[config.mk]
export PLATFORM = ihp-sg13g2
export DESIGN_NAME = uart_rx_fifo
export DESIGN_NICKNAME = d
export VERILOG_FILES = /design/src/rtl/uart_rx_fifo.sv
export SDC_FILE = /design/constraint.sdc
export NUM_CORES = 1
export LEC_CHECK = 0
export BUFFER_PORTS_ARGS = -buffer_cell sg13g2_buf_2
export CORE_ASPECT_RATIO = 1.75
export CORE_MARGIN = 24
export CORE_UTILIZATION = 55
export CTS_BUF_LIST = sg13g2_buf_16
export DETAILED_ROUTE_END_ITERATION = 6
export PLACE_DENSITY = 0.78
export SETUP_SLACK_MARGIN = 0.15
export SYNTH_ARGS = -nofsm -noshare
export SYNTH_HDL_FRONTEND = slang
export SYNTH_SLANG_ARGS = --single-unit
[constraint.sdc]
create_clock -name clk -period 2.9 [get_ports clk]
set_clock_uncertainty 0.1 [all_clocks]
set_input_delay 0.435 -clock clk [delete_from_list [all_inputs] [get_ports clk]]
set_output_delay 0.435 -clock clk [all_outputs]
set_load 0.02 [all_outputs]
[src/rtl/uart_rx_fifo.sv]
// uart_rx_fifo: UART receiver (3-sample majority vote, runtime parity/stop config) feeding a show-ahead status-tagged RX FIFO.
// Define UART_RX_BREAK_DETECT_EN to add break detection (break_det output, BREAK state).
module uart_rx_fifo #(
    parameter int DATABITS   = 8,
    parameter int BAUD_DIV   = 5208,
    parameter int FIFO_DEPTH = 8
) (
    input  logic                        clk,
    input  logic                        reset,
    input  logic                        rx_line,
    input  logic [1:0]                  parity_mode,
    input  logic                        stop2,
    input  logic                        rd_en,
    output logic                        rx_valid,
    output logic [DATABITS-1:0]         rx_data,
    output logic                        parity_error,
    output logic                        frame_error,
    output logic [$clog2(FIFO_DEPTH):0] fifo_count,
`ifdef UART_RX_BREAK_DETECT_EN
    output logic                        break_det,
`endif
    output logic                        overrun
);
    localparam int CW = $clog2(BAUD_DIV);
    localparam int AW = $clog2(FIFO_DEPTH);
    localparam int NW = AW + 1;
    localparam int EW = DATABITS + 2;
    localparam logic [CW-1:0] C_V0  = CW'(BAUD_DIV / 2 - 1);
    localparam logic [CW-1:0] C_V1  = CW'(BAUD_DIV / 2);
    localparam logic [CW-1:0] C_V2  = CW'(BAUD_DIV / 2 + 1);
    localparam logic [CW-1:0] C_END = CW'(BAUD_DIV - 1);
    localparam logic [3:0]    LAST_BIT = 4'(DATABITS - 1);
    localparam logic [NW-1:0] FULL = NW'(FIFO_DEPTH);
    localparam logic [2:0] IDLE   = 3'd0;
    localparam logic [2:0] START  = 3'd1;
    localparam logic [2:0] DATA   = 3'd2;
    localparam logic [2:0] PARITY = 3'd3;
    localparam logic [2:0] STOP   = 3'd4;
    localparam logic [2:0] PUSH   = 3'd5;
`ifdef UART_RX_BREAK_DETECT_EN
    localparam logic [2:0] BREAK  = 3'd6;
`endif

    logic [1:0]          sync_q;
    logic                prev_q, rxs, vote, vote_at, bit_end, push, pop, wr;
    logic [2:0]          state_q, state_d;
    logic [CW-1:0]       cnt_q, cnt_d;
    logic [1:0]          v_q, v_d;
    logic [3:0]          bit_q, bit_d;
    logic                stop_q, stop_d, perr_q, perr_d, ferr_q, ferr_d;
    logic                par_en_q, par_en_d, odd_q, odd_d, stop2_q, stop2_d;
    logic [DATABITS-1:0] data_q, data_d;
    logic [EW-1:0]       mem_q [FIFO_DEPTH];
    logic [AW-1:0]       wp_q, wp_d, rp_q, rp_d;
    logic [NW-1:0]       count_q, count_d;
    logic                ovr_q, ovr_d;

    assign rxs = sync_q[1];

    always_ff @(posedge clk or posedge reset) begin
        if (reset) begin
            sync_q <= 2'b11;
            prev_q <= 1'b1;
        end else begin
            sync_q <= {sync_q[0], rx_line};
            prev_q <= sync_q[1];
        end
    end

`ifdef UART_RX_BREAK_DETECT_EN
    logic zero_q, zero_d, brk_q;
    // Tracks whether every vote since the start bit has been 0.
    always_comb zero_d = (state_q == IDLE) ? 1'b1 :
                         (vote_at && state_q inside {DATA, PARITY, STOP}) ? zero_q & ~vote : zero_q;
    always_ff @(posedge clk or posedge reset) begin
        if (reset) begin
            zero_q <= 1'b1;
            brk_q  <= 1'b0;
        end else begin
            zero_q <= zero_d;
            brk_q  <= state_q == PUSH && zero_q;
        end
    end
    assign break_det = brk_q;
    assign push      = state_q == PUSH && !zero_q;
`else
    assign push = state_q == PUSH;
`endif

    always_comb begin
        vote     = (v_q[0] & v_q[1]) | (rxs & (v_q[0] | v_q[1]));
        vote_at  = cnt_q == C_V2;
        bit_end  = cnt_q == C_END;
        cnt_d    = (state_q == IDLE || bit_end) ? '0 : cnt_q + 1'b1;
        v_d      = {cnt_q == C_V1 ? rxs : v_q[1], cnt_q == C_V0 ? rxs : v_q[0]};
        state_d  = state_q;
        bit_d    = bit_q;
        stop_d   = stop_q;
        data_d   = data_q;
        perr_d   = perr_q;
        ferr_d   = ferr_q;
        par_en_d = par_en_q;
        odd_d    = odd_q;
        stop2_d  = stop2_q;
        case (state_q)
            IDLE: if (prev_q && !rxs) begin
                state_d  = START;
                par_en_d = parity_mode == 2'b01 || parity_mode == 2'b10;
                odd_d    = parity_mode == 2'b10;
                stop2_d  = stop2;
                bit_d    = '0;
                stop_d   = 1'b0;
                perr_d   = 1'b0;
                ferr_d   = 1'b0;
            end
            START: state_d = (vote_at && vote) ? IDLE : bit_end ? DATA : START;
            DATA: begin
                if (vote_at) data_d = {vote, data_q[DATABITS-1:1]};
                if (bit_end) begin
                    bit_d = bit_q + 1'b1;
                    if (bit_q == LAST_BIT) state_d = par_en_q ? PARITY : STOP;
                end
            end
            PARITY: begin
                if (vote_at) perr_d = ^data_q ^ vote ^ odd_q;
                if (bit_end) state_d = STOP;
            end
            STOP: begin
                // Push right after the last stop vote so a back-to-back start edge is not missed.
                if (vote_at) begin
                    ferr_d = ferr_q | ~vote;
                    if (stop_q == stop2_q) state_d = PUSH;
                end
                if (bit_end) stop_d = 1'b1;
            end
`ifdef UART_RX_BREAK_DETECT_EN
            PUSH:  state_d = zero_q ? BREAK : IDLE;
            BREAK: state_d = rxs ? IDLE : BREAK;
`else
            PUSH:  state_d = IDLE;
`endif
            default: state_d = IDLE;
        endcase
    end

    always_comb begin
        pop     = rd_en && count_q != '0;
        wr      = push && (count_q != FULL || pop);
        ovr_d   = push && count_q == FULL && !pop;
        count_d = count_q + NW'(wr) - NW'(pop);
        wp_d    = wp_q + AW'(wr);
        rp_d    = rp_q + AW'(pop);
    end

    always_ff @(posedge clk or posedge reset) begin
        if (reset) begin
            state_q  <= IDLE;
            cnt_q    <= '0;
            v_q      <= 2'b11;
            bit_q    <= '0;
            stop_q   <= 1'b0;
            data_q   <= '0;
            perr_q   <= 1'b0;
            ferr_q   <= 1'b0;
            par_en_q <= 1'b0;
            odd_q    <= 1'b0;
            stop2_q  <= 1'b0;
            wp_q     <= '0;
            rp_q     <= '0;
            count_q  <= '0;
            ovr_q    <= 1'b0;
            for (int i = 0; i < FIFO_DEPTH; i++) mem_q[i] <= '0;
        end else begin
            state_q  <= state_d;
            cnt_q    <= cnt_d;
            v_q      <= v_d;
            bit_q    <= bit_d;
            stop_q   <= stop_d;
            data_q   <= data_d;
            perr_q   <= perr_d;
            ferr_q   <= ferr_d;
            par_en_q <= par_en_d;
            odd_q    <= odd_d;
            stop2_q  <= stop2_d;
            wp_q     <= wp_d;
            rp_q     <= rp_d;
            count_q  <= count_d;
            ovr_q    <= ovr_d;
            if (wr) mem_q[wp_q] <= {ferr_q, perr_q, data_q};
        end
    end

    assign rx_valid   = count_q != '0;
    assign {frame_error, parity_error, rx_data} = mem_q[rp_q];
    assign fifo_count = count_q;
    assign overrun    = ovr_q;
endmodule

==> impl_metrics.csv, run 1 <==
group,metric,value,unit
flow_run,max-cap-violations,0,
place,dp_cells,512,
floorplanning,core,20100,sq um
drt,via_count,3950,
floorplanning,die-area,37300,sq um
critical_path,path_buf_inv,3,
drt,via_per_inst,7.02,
synth,yosysTopAreaCellShare,56.1,%
clock_tree,clock_latency,0.29,ns
synth,ys_ff_latch,130,
power,ir_drop,6840,uV
grt,track_usage,7.34,%
min_path,holdPathEnd,"sync_q[1]$_DFF_PP1_",
sta,max-slew-margin-rel,79.5,%
min_path,min_from,"sync_q[0]$_DFF_PP1_",
critical_path,max_stage_delay,0.36,ns
synth,synthTopCellsByCount,"130 x dfrbpq_1, 103 x mux2_1, 21 x nor2_1",
sta,drv_fanout,1,
critical_path,critPathLaunchType,"register",
synth,syn_nets,485,
floorplanning,nWellTaps,0,
synth,yosysMostFrequentCell,"dfrbpq_1",
grt,grt_pass1_wl,30.2,mm
min_path,worst_hold_path.num_cells,0,
synth,synth_warnings,1,
clock_tree,cts_resized,0,
synth,syn_avg_cell_area,23.7,sq um
clock_tree,cts_hold_buf,0,
cells_and_area,areaGrowthSynthToFinish,20.7,%
clock_tree,numCtsBuffers,49,
synth,synth-seq-area-share,56.1,%
drt,dr.pass1.iters,4,
drt,routed_wl,19.5,mm
sta,period_share,73.4,%
cells_and_area,layout-drive-gt1-share,14.2,%
critical_path,critPathKind,"register to primary output",
status,violations,"max-fanout violations",
critical_path,cp.arrival,1.59,ns
cells_and_area,final_cells,563,
critical_path,rr_startpoint,"state_q[2]$_DFFE_PP0P_",
critical_path,endpoint_kind,"primary output",
critical_path,crit_path_frequent_cell,"buf_1",
drt,route.detailed.wl_per_inst,34.6,um
synth,synth_top_area_cell,"dfrbpq_1",
synth,syn-cell-area,11300,sq um
power,cellLeakagePower,538,nW
clock_tree,cts.sinks,130,
sta,timing_hold_violations_final,0,
floorplanning,ioPinCount,23,
critical_path,path_delay_family,"buffers and inverters",
sta,setup_viol,0,
cells_and_area,fin_nets,570,
critical_path,slowest_stage,"buf_1",
grt,grt_max_degree,17,
drt,remaining_drc_errors,0,
clock_tree,cts_setup_buffers,0,
clock_tree,clk_pin_slew,0.02,ns
clock_tree,htree_levels,5,
min_path,hp-class,"register to register",
synth,syn_inst,478,
clock_tree,cts_root_buf,"buf_16",
critical_path,crit_chain,"buf_1 -> buf_1 -> mux4_1 -> mux2_1 -> buf_2",
cells_and_area,fill_cells,789,
floorplanning,dieHeight,238,um
floorplanning,start_util,56.5,%
power,powerDensity,482,nW/um^2
synth,ys_top_cells_by_area,"dfrbpq_1 56%, mux2_1 16%, mux4_1 6.7%, xnor2_1 2.6%, xor2_1 1.4%",
sta,tns,0,ns
critical_path,reg2reg_slack,1.02,ns
critical_path,timing.rr.end,"mem_q[38]$_DFFE_PP0P_",
sta,max_freq,0.470,GHz
sta,final.min_clock_period,2.13,ns
place,io_buffers,22,
place,dp_hpwl,13.4,mm
critical_path,required,2.37,ns
floorplanning,die_x,157,um
grt,overflow,0,
synth,synth_ff_type,"dfrbpq_1",
grt,grt_pass1_vias,4139,
critical_path,ff2ff_path_depth,6,
clock_tree,cts.path.max_buffers,3,
status,status,"complete, but fails checks",
place,globalplace.congestion,0.459,
drt,detail-route-antenna-nets,0,
sta,drv_slew,0,
sta,rsz0062_at_grt,"no",
floorplanning,floorplan.rows,49,
critical_path,crit_fanout,8,
clock_tree,cts_tree,"done",
grt,antenna_found_initial,0,
sta,worst_pin_slew,0.514,ns
cells_and_area,n_antenna_cell,0,
drt,drt_iter0_drc,237,
synth,ys_types,37,
## cell type report
type	instances	area (sq um)	area share, %
inverter	11	61.7	0.451
multi-input combinational	299	4460	32.6
clock buffer	49	2220	16.2
clock inverter	2	10.9	0.0795
timing repair buffer	72	564	4.12
sequential	130	6370	46.5
## routing by layer
metal | part of all wire [%] | routed length [um] | track usage [%]
Metal2 | 60 | 11700 | 21.2
Metal3 | 36 | 6930 | 9.13
Metal4 | 4.0 | 786 | 0.285
Metal5 | 0 | 0 | 0
## worst register-to-register path, stage by stage, from the launching register on
cell and delay, ns:
dfrbpq_1 0.24, nand3b_1 0.21, a21oi_2 0.18, nand2b_2 0.11, nor3_1 0.42, buf_1 0.28, mux2_1 0.20
## per-stage QoR
step	instance area (sq um)	worst slack (ns)	power, mW	hold slack (ns)	utilization [%]
after floorplan	11300	1.02	3.26	0.0836	-
after global placement	11500	1.06	3.35	0.0852	57.0
after detailed placement	11500	1.01	3.37	0.0863	57.0
after CTS	13700	0.762	6.62	0.0920	68.1
after global routing	13700	0.672	6.75	0.0984	68.1
final	13700	0.771	6.60	0.0909	68.1
## where the power goes
group	switching [mW]	internal, mW
Combinational	0.252	0.440
Sequential	0.0962	2.57
Clock	0.797	2.44
## worst max-delay path by stage
stage / from / end / slack (ns) / cells past startpoint
after CTS: rp_q[2]$_DFF_PP0_ / rx_data[2] / 0.76 / 5
after global routing: rp_q[0]$_DFF_PP0_ / rx_data[1] / 0.67 / 5
after detailed placement: rd_en / mem_q[38]$_DFFE_PP0P_ / 1.01 / 7
after floorplan: reset / bit_q[0]$_DFFE_PP0P_ / 1.02 / 1
after global placement: rd_en / mem_q[57]$_DFFE_PP0P_ / 1.06 / 7
final: rp_q[2]$_DFF_PP0_ / rx_data[2] / 0.77 / 5
## registers in the layout, indices dropped and copies added, names as in the netlist
signal / count
mem_q: 80
sync_q: 2
wp_q: 3
par_en_q: 1
stop2_q: 1
perr_q: 1
data_q: 8
state_q: 3
stop_q: 1
odd_q: 1
v_q: 2
bit_q: 4
fifo_count: 4
prev_q: 1
cnt_q: 13
overrun: 1
rp_q: 3
ferr_q: 1
## cell families (layout without fill, tap and decap cells)
group	Yosys count	in the layout	share of synthesized area, %
xor+xnor	31	31	3.97
flops	130	130	56.1
simple gates	114	114	9.36
mux	124	124	23.4
buf+inv	49	134	4.51
compound gates	30	30	2.65
## cell usage in the layout (no fill, tap or decap), drive strengths merged, types with 11 or more instances in the layout
cell / count
dfrbpq: 130
buf: 121
mux2: 104
nor2: 21
xnor2: 20
mux4: 20
nand2: 18
o21ai: 13
inv: 13
nand3: 12
and2: 11
xor2: 11
a21oi: 11
Note: power is estimated with default switching activity, not from simulation.
==> run 2, diff against run 1 <==
--- a/config.mk
+++ b/config.mk
@@ -5,13 +5,14 @@
 export SDC_FILE = /design/constraint.sdc
 export NUM_CORES = 1
 export LEC_CHECK = 0
+export ABC_AREA = 1
 export BUFFER_PORTS_ARGS = -buffer_cell sg13g2_buf_2
 export CORE_ASPECT_RATIO = 1.75
 export CORE_MARGIN = 24
-export CORE_UTILIZATION = 55
+export CORE_UTILIZATION = 61
 export CTS_BUF_LIST = sg13g2_buf_16
 export DETAILED_ROUTE_END_ITERATION = 6
-export PLACE_DENSITY = 0.78
+export PLACE_DENSITY = 0.82
 export SETUP_SLACK_MARGIN = 0.15
 export SYNTH_ARGS = -nofsm -noshare
 export SYNTH_HDL_FRONTEND = slang
==> constraint.sdc (replaced) <==
create_clock -name clk -period 2 [get_ports clk]
set_clock_uncertainty 0.1 [all_clocks]
set_input_delay 0.3 -clock clk [delete_from_list [all_inputs] [get_ports clk]]
set_output_delay 0.3 -clock clk [all_outputs]
set_load 0.02 [all_outputs]
==> impl_metrics.csv, run 2 <==
group,metric,value,unit
power,comb_power_share,15.8,%
sta,rsz0062_at_grt,"yes",
cells_and_area,n_antenna_cell,0,
sta,drv_fanout,1,
drt,route.detailed.wl_per_inst,28.0,um
critical_path,critPathKind,"register to primary output",
sta,hold_slack,0.0282,ns
critical_path,slowest_stage,"dfrbpq_1",
clock_tree,clock_latency,0.28,ns
power,pwr-share-clk,46.5,%
synth,syn_avg_cell_area,16.0,sq um
cells_and_area,layout-drive-gt1-share,12.8,%
clock_tree,numCtsBuffers,49,
sta,timing_hold_violations_final,0,
drt,routed_wl,23.0,mm
synth,synth_xor_area_share,2.45,%
sta,final.min_clock_period,1.79,ns
critical_path,max_stage_delay,0.23,ns
floorplanning,ioPinCount,23,
clock_tree,cts.path.max_buffers,3,
drt,via_count,5676,
floorplanning,die-area,34300,sq um
power,internal-power,7.86,mW
clock_tree,cts_root_buf,"buf_16",
grt,antenna_found_initial,0,
status,violations,"max-fanout violations",
cells_and_area,final_cells,821,
clock_tree,clk_pin_slew,0.02,ns
sta,period_share,89.3,%
critical_path,crit_fanout,8,
cells_and_area,layout_commonest_cell,"o21ai_1",
status,status,"complete, but fails checks",
critical_path,rr_startpoint,"state_q[0]$_DFFE_PP0P_",
synth,yosysTopAreaCellShare,56.6,%
min_path,min_from,"rx_line",
min_path,holdPathEnd,"sync_q[0]$_DFF_PP1_",
synth,synth_top_area_cell,"dfrbpq_1",
power,ir_drop,9300,uV
floorplanning,core,17800,sq um
synth,synth_warnings,1,
clock_tree,cts_hold_buf,0,
cells_and_area,post-route-util,78.8,%
cells_and_area,largest_register,"mem_q",
synth,synth-seq-area-share,56.6,%
clock_tree,htree_levels,5,
drt,remaining_drc_errors,0,
synth,yosysMostFrequentCell,"o21ai_1",
synth,ys_types,27,
synth,synth_ff_type,"dfrbpq_1",
drt,detail-route-antenna-nets,0,
synth,synth_comb_area_leader,"simple AND/OR/NAND/NOR gates",
place,globalplace.congestion,0.483,
critical_path,cp.arrival,1.39,ns
synth,ys_ff_latch,130,
synth,synth_mux_area_share,1.77,%
critical_path,crit_path_frequent_cell,"buf_2",
power,powerDensity,724,nW/um^2
critical_path,ff2ff_path_depth,8,
place,dp_hpwl,15.3,mm
floorplanning,nWellTaps,0,
synth,syn_nets,712,
power,netSwitchingPower,2.28,mW
cells_and_area,reg_top3,"mem_q: 80 flops, cnt_q: 13 flops, data_q: 8 flops",
power,swShare,22.5,%
cells_and_area,most-common-layout-cells,"155 x o21ai_1, 130 x dfrbpq_1, 124 x nand2_1",
synth,synth_compound_area_share,15.9,%
flow_run,max-cap-violations,0,
sta,max_freq,0.560,GHz
floorplanning,die_x,151,um
grt,overflow,0,
cells_and_area,largest_reg_flops,80,
power,cellLeakagePower,369,nW
drt,drt_iter0_drc,460,
grt,grt_pass1_wl,35.7,mm
critical_path,endpoint_kind,"primary output",
grt,track_usage,9.24,%
sta,setup_viol,0,
power,p_seq_share,37.8,%
critical_path,timing.rr.end,"mem_q[73]$_DFFE_PP0P_",
place,dp_cells,769,
clock_tree,cts.sinks,130,
synth,ys_top_cells_by_area,"dfrbpq_1 57%, o21ai_1 12%, nand2_1 8.3%, inv_1 3.6%, nor2_1 3.5%",
floorplanning,dieHeight,228,um
clock_tree,cts_tree,"done",
synth,yosys.area_share.simple,16.9,%
critical_path,reg2reg_slack,0.26,ns
sta,tns,0,ns
floorplanning,start_util,63.3,%
cells_and_area,areaGrowthSynthToFinish,24.4,%
place,io_buffers,22,
synth,syn-cell-area,11300,sq um
min_path,worst_hold_path.num_cells,2,
drt,via_per_inst,6.91,
sta,drv_slew,0,
grt,grt_pass1_vias,5291,
critical_path,required,1.60,ns
synth,synthTopCellsByCount,"155 x o21ai_1, 130 x dfrbpq_1, 128 x nand2_1",
grt,grt_max_degree,17,
sta,max-slew-margin-rel,88.4,%
min_path,hp-class,"primary input to register",
critical_path,crit_chain,"inv_4 -> buf_2 -> buf_2 -> a21oi_1 -> o21ai_1 -> o21ai_1 -> mux2_1 -> buf_2",
floorplanning,floorplan.rows,46,
sta,worst_pin_slew,0.290,ns
drt,dr.pass1.iters,5,
critical_path,critPathLaunchType,"register",
cells_and_area,fin_nets,828,
synth,syn_inst,705,
run 2: logic make-up after synthesis:
family	count (synthesis)
AND/OR/NAND/NOR	240
AO/OA/AOI/OAI	196
flip-flops	130
buffers and inverters	109
XOR/XNOR	19
multiplexers	11
run 2: stage by stage:
step | instance area [sq um] | setup WS (ns) | total power, mW
global route | 14000 | 0.0954 | 10.4
finish | 14000 | 0.214 | 10.1
floorplan | 11300 | 0.255 | 4.83
CTS | 14000 | 0.0764 | 10.1
detailed placement | 11700 | 0.308 | 5.34
global placement | 11700 | 0.385 | 5.31
run 2: worst max-delay path, delay by kind of cell (launching register included):
family	cells	cell delay, ns
multiplexers	1	0.13
flip-flops	1	0.23
AO/OA/AOI/OAI	3	0.31
buffers and inverters	4	0.43
run 2: metal layers:
| layer | global-route usage [%] | routed length [um] | share of wire, % |
|---|---|---|---|
| Metal2 | 26.7 | 13300 | 58 |
| Metal3 | 11.2 | 7900 | 34 |
| Metal5 | 0 | 7 | 0.030 |
| Metal4 | 0.767 | 1840 | 8.0 |
run 2: worst max-delay path by stage:
stage | cells after the start | from | slack [ns] | endpoint
2_1_floorplan | 1 | reset | 0.25 | bit_q[0]$_DFFE_PP0P_
3_3_place_gp | 7 | state_q[0]$_DFFE_PP0P_ | 0.38 | mem_q[77]$_DFFE_PP0P_
5_1_grt | 7 | rp_q[2]$_DFF_PP0_ | 0.1 | rx_data[7]
3_5_place_dp | 8 | state_q[0]$_DFFE_PP0P_ | 0.31 | mem_q[73]$_DFFE_PP0P_
6_report | 8 | rp_q[0]$_DFF_PP0_ | 0.21 | rx_data[5]
4_1_cts | 8 | rp_q[2]$_DFF_PP0_ | 0.08 | rx_data[1]
run 2: area by class of cell:
cell class                 instances  area [sq um]
sequential                       130          6370
multi-input combinational        466          4180
fill                             614          3770
clock buffer                      49          2220
timing repair buffer              98           797
inverter                          76           428
clock inverter                     2          10.9
run 2: power groups by stage:
stage / clock [mW] / sequential, mW / combinational (mW)
after detailed placement: 0 / 3.84 / 1.50
after global placement: 0 / 3.84 / 1.47
after global routing: 4.85 / 3.84 / 1.74
after floorplan: 0 / 3.83 / 0.997
after CTS: 4.72 / 3.82 / 1.56
final: 4.71 / 3.83 / 1.60
run 2: what timing repair did:
item                                   CTS  global route
endpoints found under the hold margin    0             0
gates resized for setup                  3            15
pin swaps                                0             2
setup endpoints to repair                9            42
setup buffers                            0             1
==> run 3, diff against run 2 <==
--- a/config.mk
+++ b/config.mk
@@ -6,13 +6,13 @@
 export NUM_CORES = 1
 export LEC_CHECK = 0
 export ABC_AREA = 1
-export BUFFER_PORTS_ARGS = -buffer_cell sg13g2_buf_2
-export CORE_ASPECT_RATIO = 1.75
+export CORE_ASPECT_RATIO = 0.75
 export CORE_MARGIN = 24
 export CORE_UTILIZATION = 61
 export CTS_BUF_LIST = sg13g2_buf_16
 export DETAILED_ROUTE_END_ITERATION = 6
-export PLACE_DENSITY = 0.82
+export DONT_BUFFER_PORTS = 1
+export PLACE_DENSITY = 0.81
 export SETUP_SLACK_MARGIN = 0.15
 export SYNTH_ARGS = -nofsm -noshare
 export SYNTH_HDL_FRONTEND = slang
==> impl_metrics.csv, run 3 (synthesized netlist as in run 2, its figures left out) <==
group,metric,value,unit
status,status,"complete, but fails checks",
status,violations,"max-fanout violations",
cells_and_area,fill_cells,631,
floorplanning,nWellTaps,0,
cells_and_area,areaGrowthSynthToFinish,22.4,%
clock_tree,clk_pin_slew,0.02,ns
critical_path,cp-startpoint,"rp_q[2]$_DFF_PP0_",
critical_path,critPathKind,"register to primary output",
grt,track_usage,9.26,%
floorplanning,core,17700,sq um
grt,antenna_found_initial,0,
min_path,min_from,"parity_mode[0]",
grt,grt_pass1_wl,36.9,mm
cells_and_area,most-common-layout-cells,"155 x o21ai_1, 130 x dfrbpq_1, 124 x nand2_1",
sta,worst_pin_slew,0.268,ns
power,ir_drop,8560,uV
critical_path,max_stage_delay,0.23,ns
cells_and_area,largest_reg_flops,80,
power,powerDensity,725,nW/um^2
critical_path,ff2ff_path_depth,9,
grt,grt_pass1_vias,5321,
drt,routed-wl-metal3,9.96,mm
floorplanning,die_x,205,um
critical_path,path_buf_inv,2,
cells_and_area,reg_top3,"mem_q: 80 flops, cnt_q: 13 flops, data_q: 8 flops",
critical_path,required,1.60,ns
clock_tree,numCtsBuffers,49,
drt,route.detailed.wl_per_inst,29.0,um
sta,drv_fanout,1,
floorplanning,floorplan.rows,30,
critical_path,path_delay_family,"buffers and inverters",
place,pre_cts_ws,0.267,ns
clock_tree,cts_tree,"done",
place,io_buffers,0,
cells_and_area,layout_commonest_cell,"o21ai_1",
drt,routed_wl,23.1,mm
min_path,holdPathEnd,"par_en_q$_DFFE_PP0P_",
drt,dr.pass1.iters,4,
critical_path,cp.arrival,1.35,ns
clock_tree,cts_root_buf,"buf_16",
sta,max_freq,0.571,GHz
sta,rsz0062_at_grt,"yes",
critical_path,crit_fanout,8,
power,cellLeakagePower,378,nW
min_path,hp-class,"primary input to register",
place,dp_hpwl,14.7,mm
critical_path,rr_startpoint,"fifo_count[0]$_DFF_PP0_",
critical_path,critPathLaunchType,"register",
cells_and_area,layout-drive-gt1-share,9.40,%
floorplanning,die-area,33900,sq um
drt,via_count,5413,
clock_tree,clock_latency,0.28,ns
grt,overflow,0,
sta,drv_slew,0,
clock_tree,htree_levels,5,
drt,wl_metal4,1.34,mm
place,globalplace.congestion,0.485,
critical_path,endpoint_kind,"primary output",
grt,grt_max_degree,17,
critical_path,crit_path_frequent_cell,"buf_1",
clock_tree,cts.path.max_buffers,3,
critical_path,slowest_stage,"buf_1",
floorplanning,start_util,63.4,%
drt,drt_iter0_drc,480,
clock_tree,cts.sinks,130,
floorplanning,dieHeight,166,um
critical_path,timing.rr.end,"mem_q[41]$_DFFE_PP0P_",
sta,tns,0,ns
drt,remaining_drc_errors,0,
sta,setup_viol,0,
sta,setup_ws,0.249,ns
flow_run,max-cap-violations,0,
cells_and_area,n_antenna_cell,0,
floorplanning,ioPinCount,23,
cells_and_area,largest_register,"mem_q",
sta,timing_hold_violations_final,0,
sta,period_share,87.6,%
sta,max-slew-margin-rel,89.3,%
drt,detail-route-antenna-nets,0,
drt,via_per_inst,6.78,
drt,wirelength_metal2,11.8,mm
cells_and_area,fin_nets,805,
critical_path,cp_num_cells,5,
min_path,worst_hold_path.num_cells,2,
critical_path,reg2reg_slack,0.25,ns
sta,final.min_clock_period,1.75,ns
critical_path,crit_chain,"buf_1 -> buf_1 -> nor2_1 -> o21ai_1 -> mux2_1",
## run 3: changes by cell type in the layout (fill, tap and decap cells not counted), sizes merged
| cell | before | now |
|---|---|---|
| buf | 147 | 123 |
| dlygate4sd3 | 0 | 1 |
## run 3: worst max-delay path by stage
| stage | end | slack, ns |
|---|---|---|
| after floorplan | bit_q[0]$_DFFE_PP0P_ | 0.25 |
| final | frame_error | 0.25 |
| after detailed placement | mem_q[50]$_DFFE_PP0P_ | 0.27 |
| after CTS | rx_data[2] | 0.15 |
| after global placement | mem_q[51]$_DFFE_PP0P_ | 0.37 |
| after global routing | mem_q[21]$_DFFE_PP0P_ | 0.14 |
## run 3: worst register-to-register path, stage by stage, from the launching register on
cell      delay (ns)
dfrbpq_1        0.24
inv_1           0.12
nand3_1         0.07
nor2b_1         0.05
nor2_1          0.15
inv_1           0.11
nor2b_2         0.13
nand2_1         0.27
buf_1           0.22
o21ai_1         0.15
## run 3: repair_timing
| action | 4_1_cts | 5_1_grt |
|---|---|---|
| setup buffers | 0 | 1 |
| cloned | 0 | 0 |
| hold endpoints to repair | 1 | 0 |
| setup endpoints to repair | 2 | 53 |
| pin swaps | 0 | 1 |
| gates resized for setup | 2 | 10 |
| hold buffers | 1 | 0 |
## run 3: per-stage QoR
stage | hold WS (ns) | util (%) | power [mW] | instances | instance area (sq um)
after floorplan | 0.0836 | - | 4.83 | 705 | 11300
after global placement | 0.0845 | 64.7 | 5.15 | 745 | 11500
after detailed placement | 0.0845 | 64.7 | 5.19 | 745 | 11500
after CTS | 0.0295 | 77.4 | 9.96 | 797 | 13700
after global routing | 0.0262 | 77.6 | 10.3 | 798 | 13800
final | 0.0428 | 77.6 | 9.99 | 798 | 13800
## run 3: final cells by class
cell class              count  area [sq um]  share of cell area, %
flip-flops and latches    130          6370                   46.2
multi-input cells         466          4190                   30.4
clock buffers              49          2220                   16.1
repair buffers             75           562                   4.08
inverters                  76           421                   3.06
clock inverters             2          10.9                 0.0790
## run 3: report_power, final
part           internal, mW  switching [mW]  total (mW)
combinational         0.471           0.956        1.43
sequential             3.72           0.118        3.84
clock                  3.54            1.17        4.72
total                  7.74            2.25        9.99
## run 3: per-layer routing
metal   GRT usage [%]  vias up  share of wire (%)
Metal1              -     2610                  -
Metal2           23.3     2560                 51
Metal3           14.3      243                 43
Metal4          0.383        0                5.8
Metal5              0        -                  0
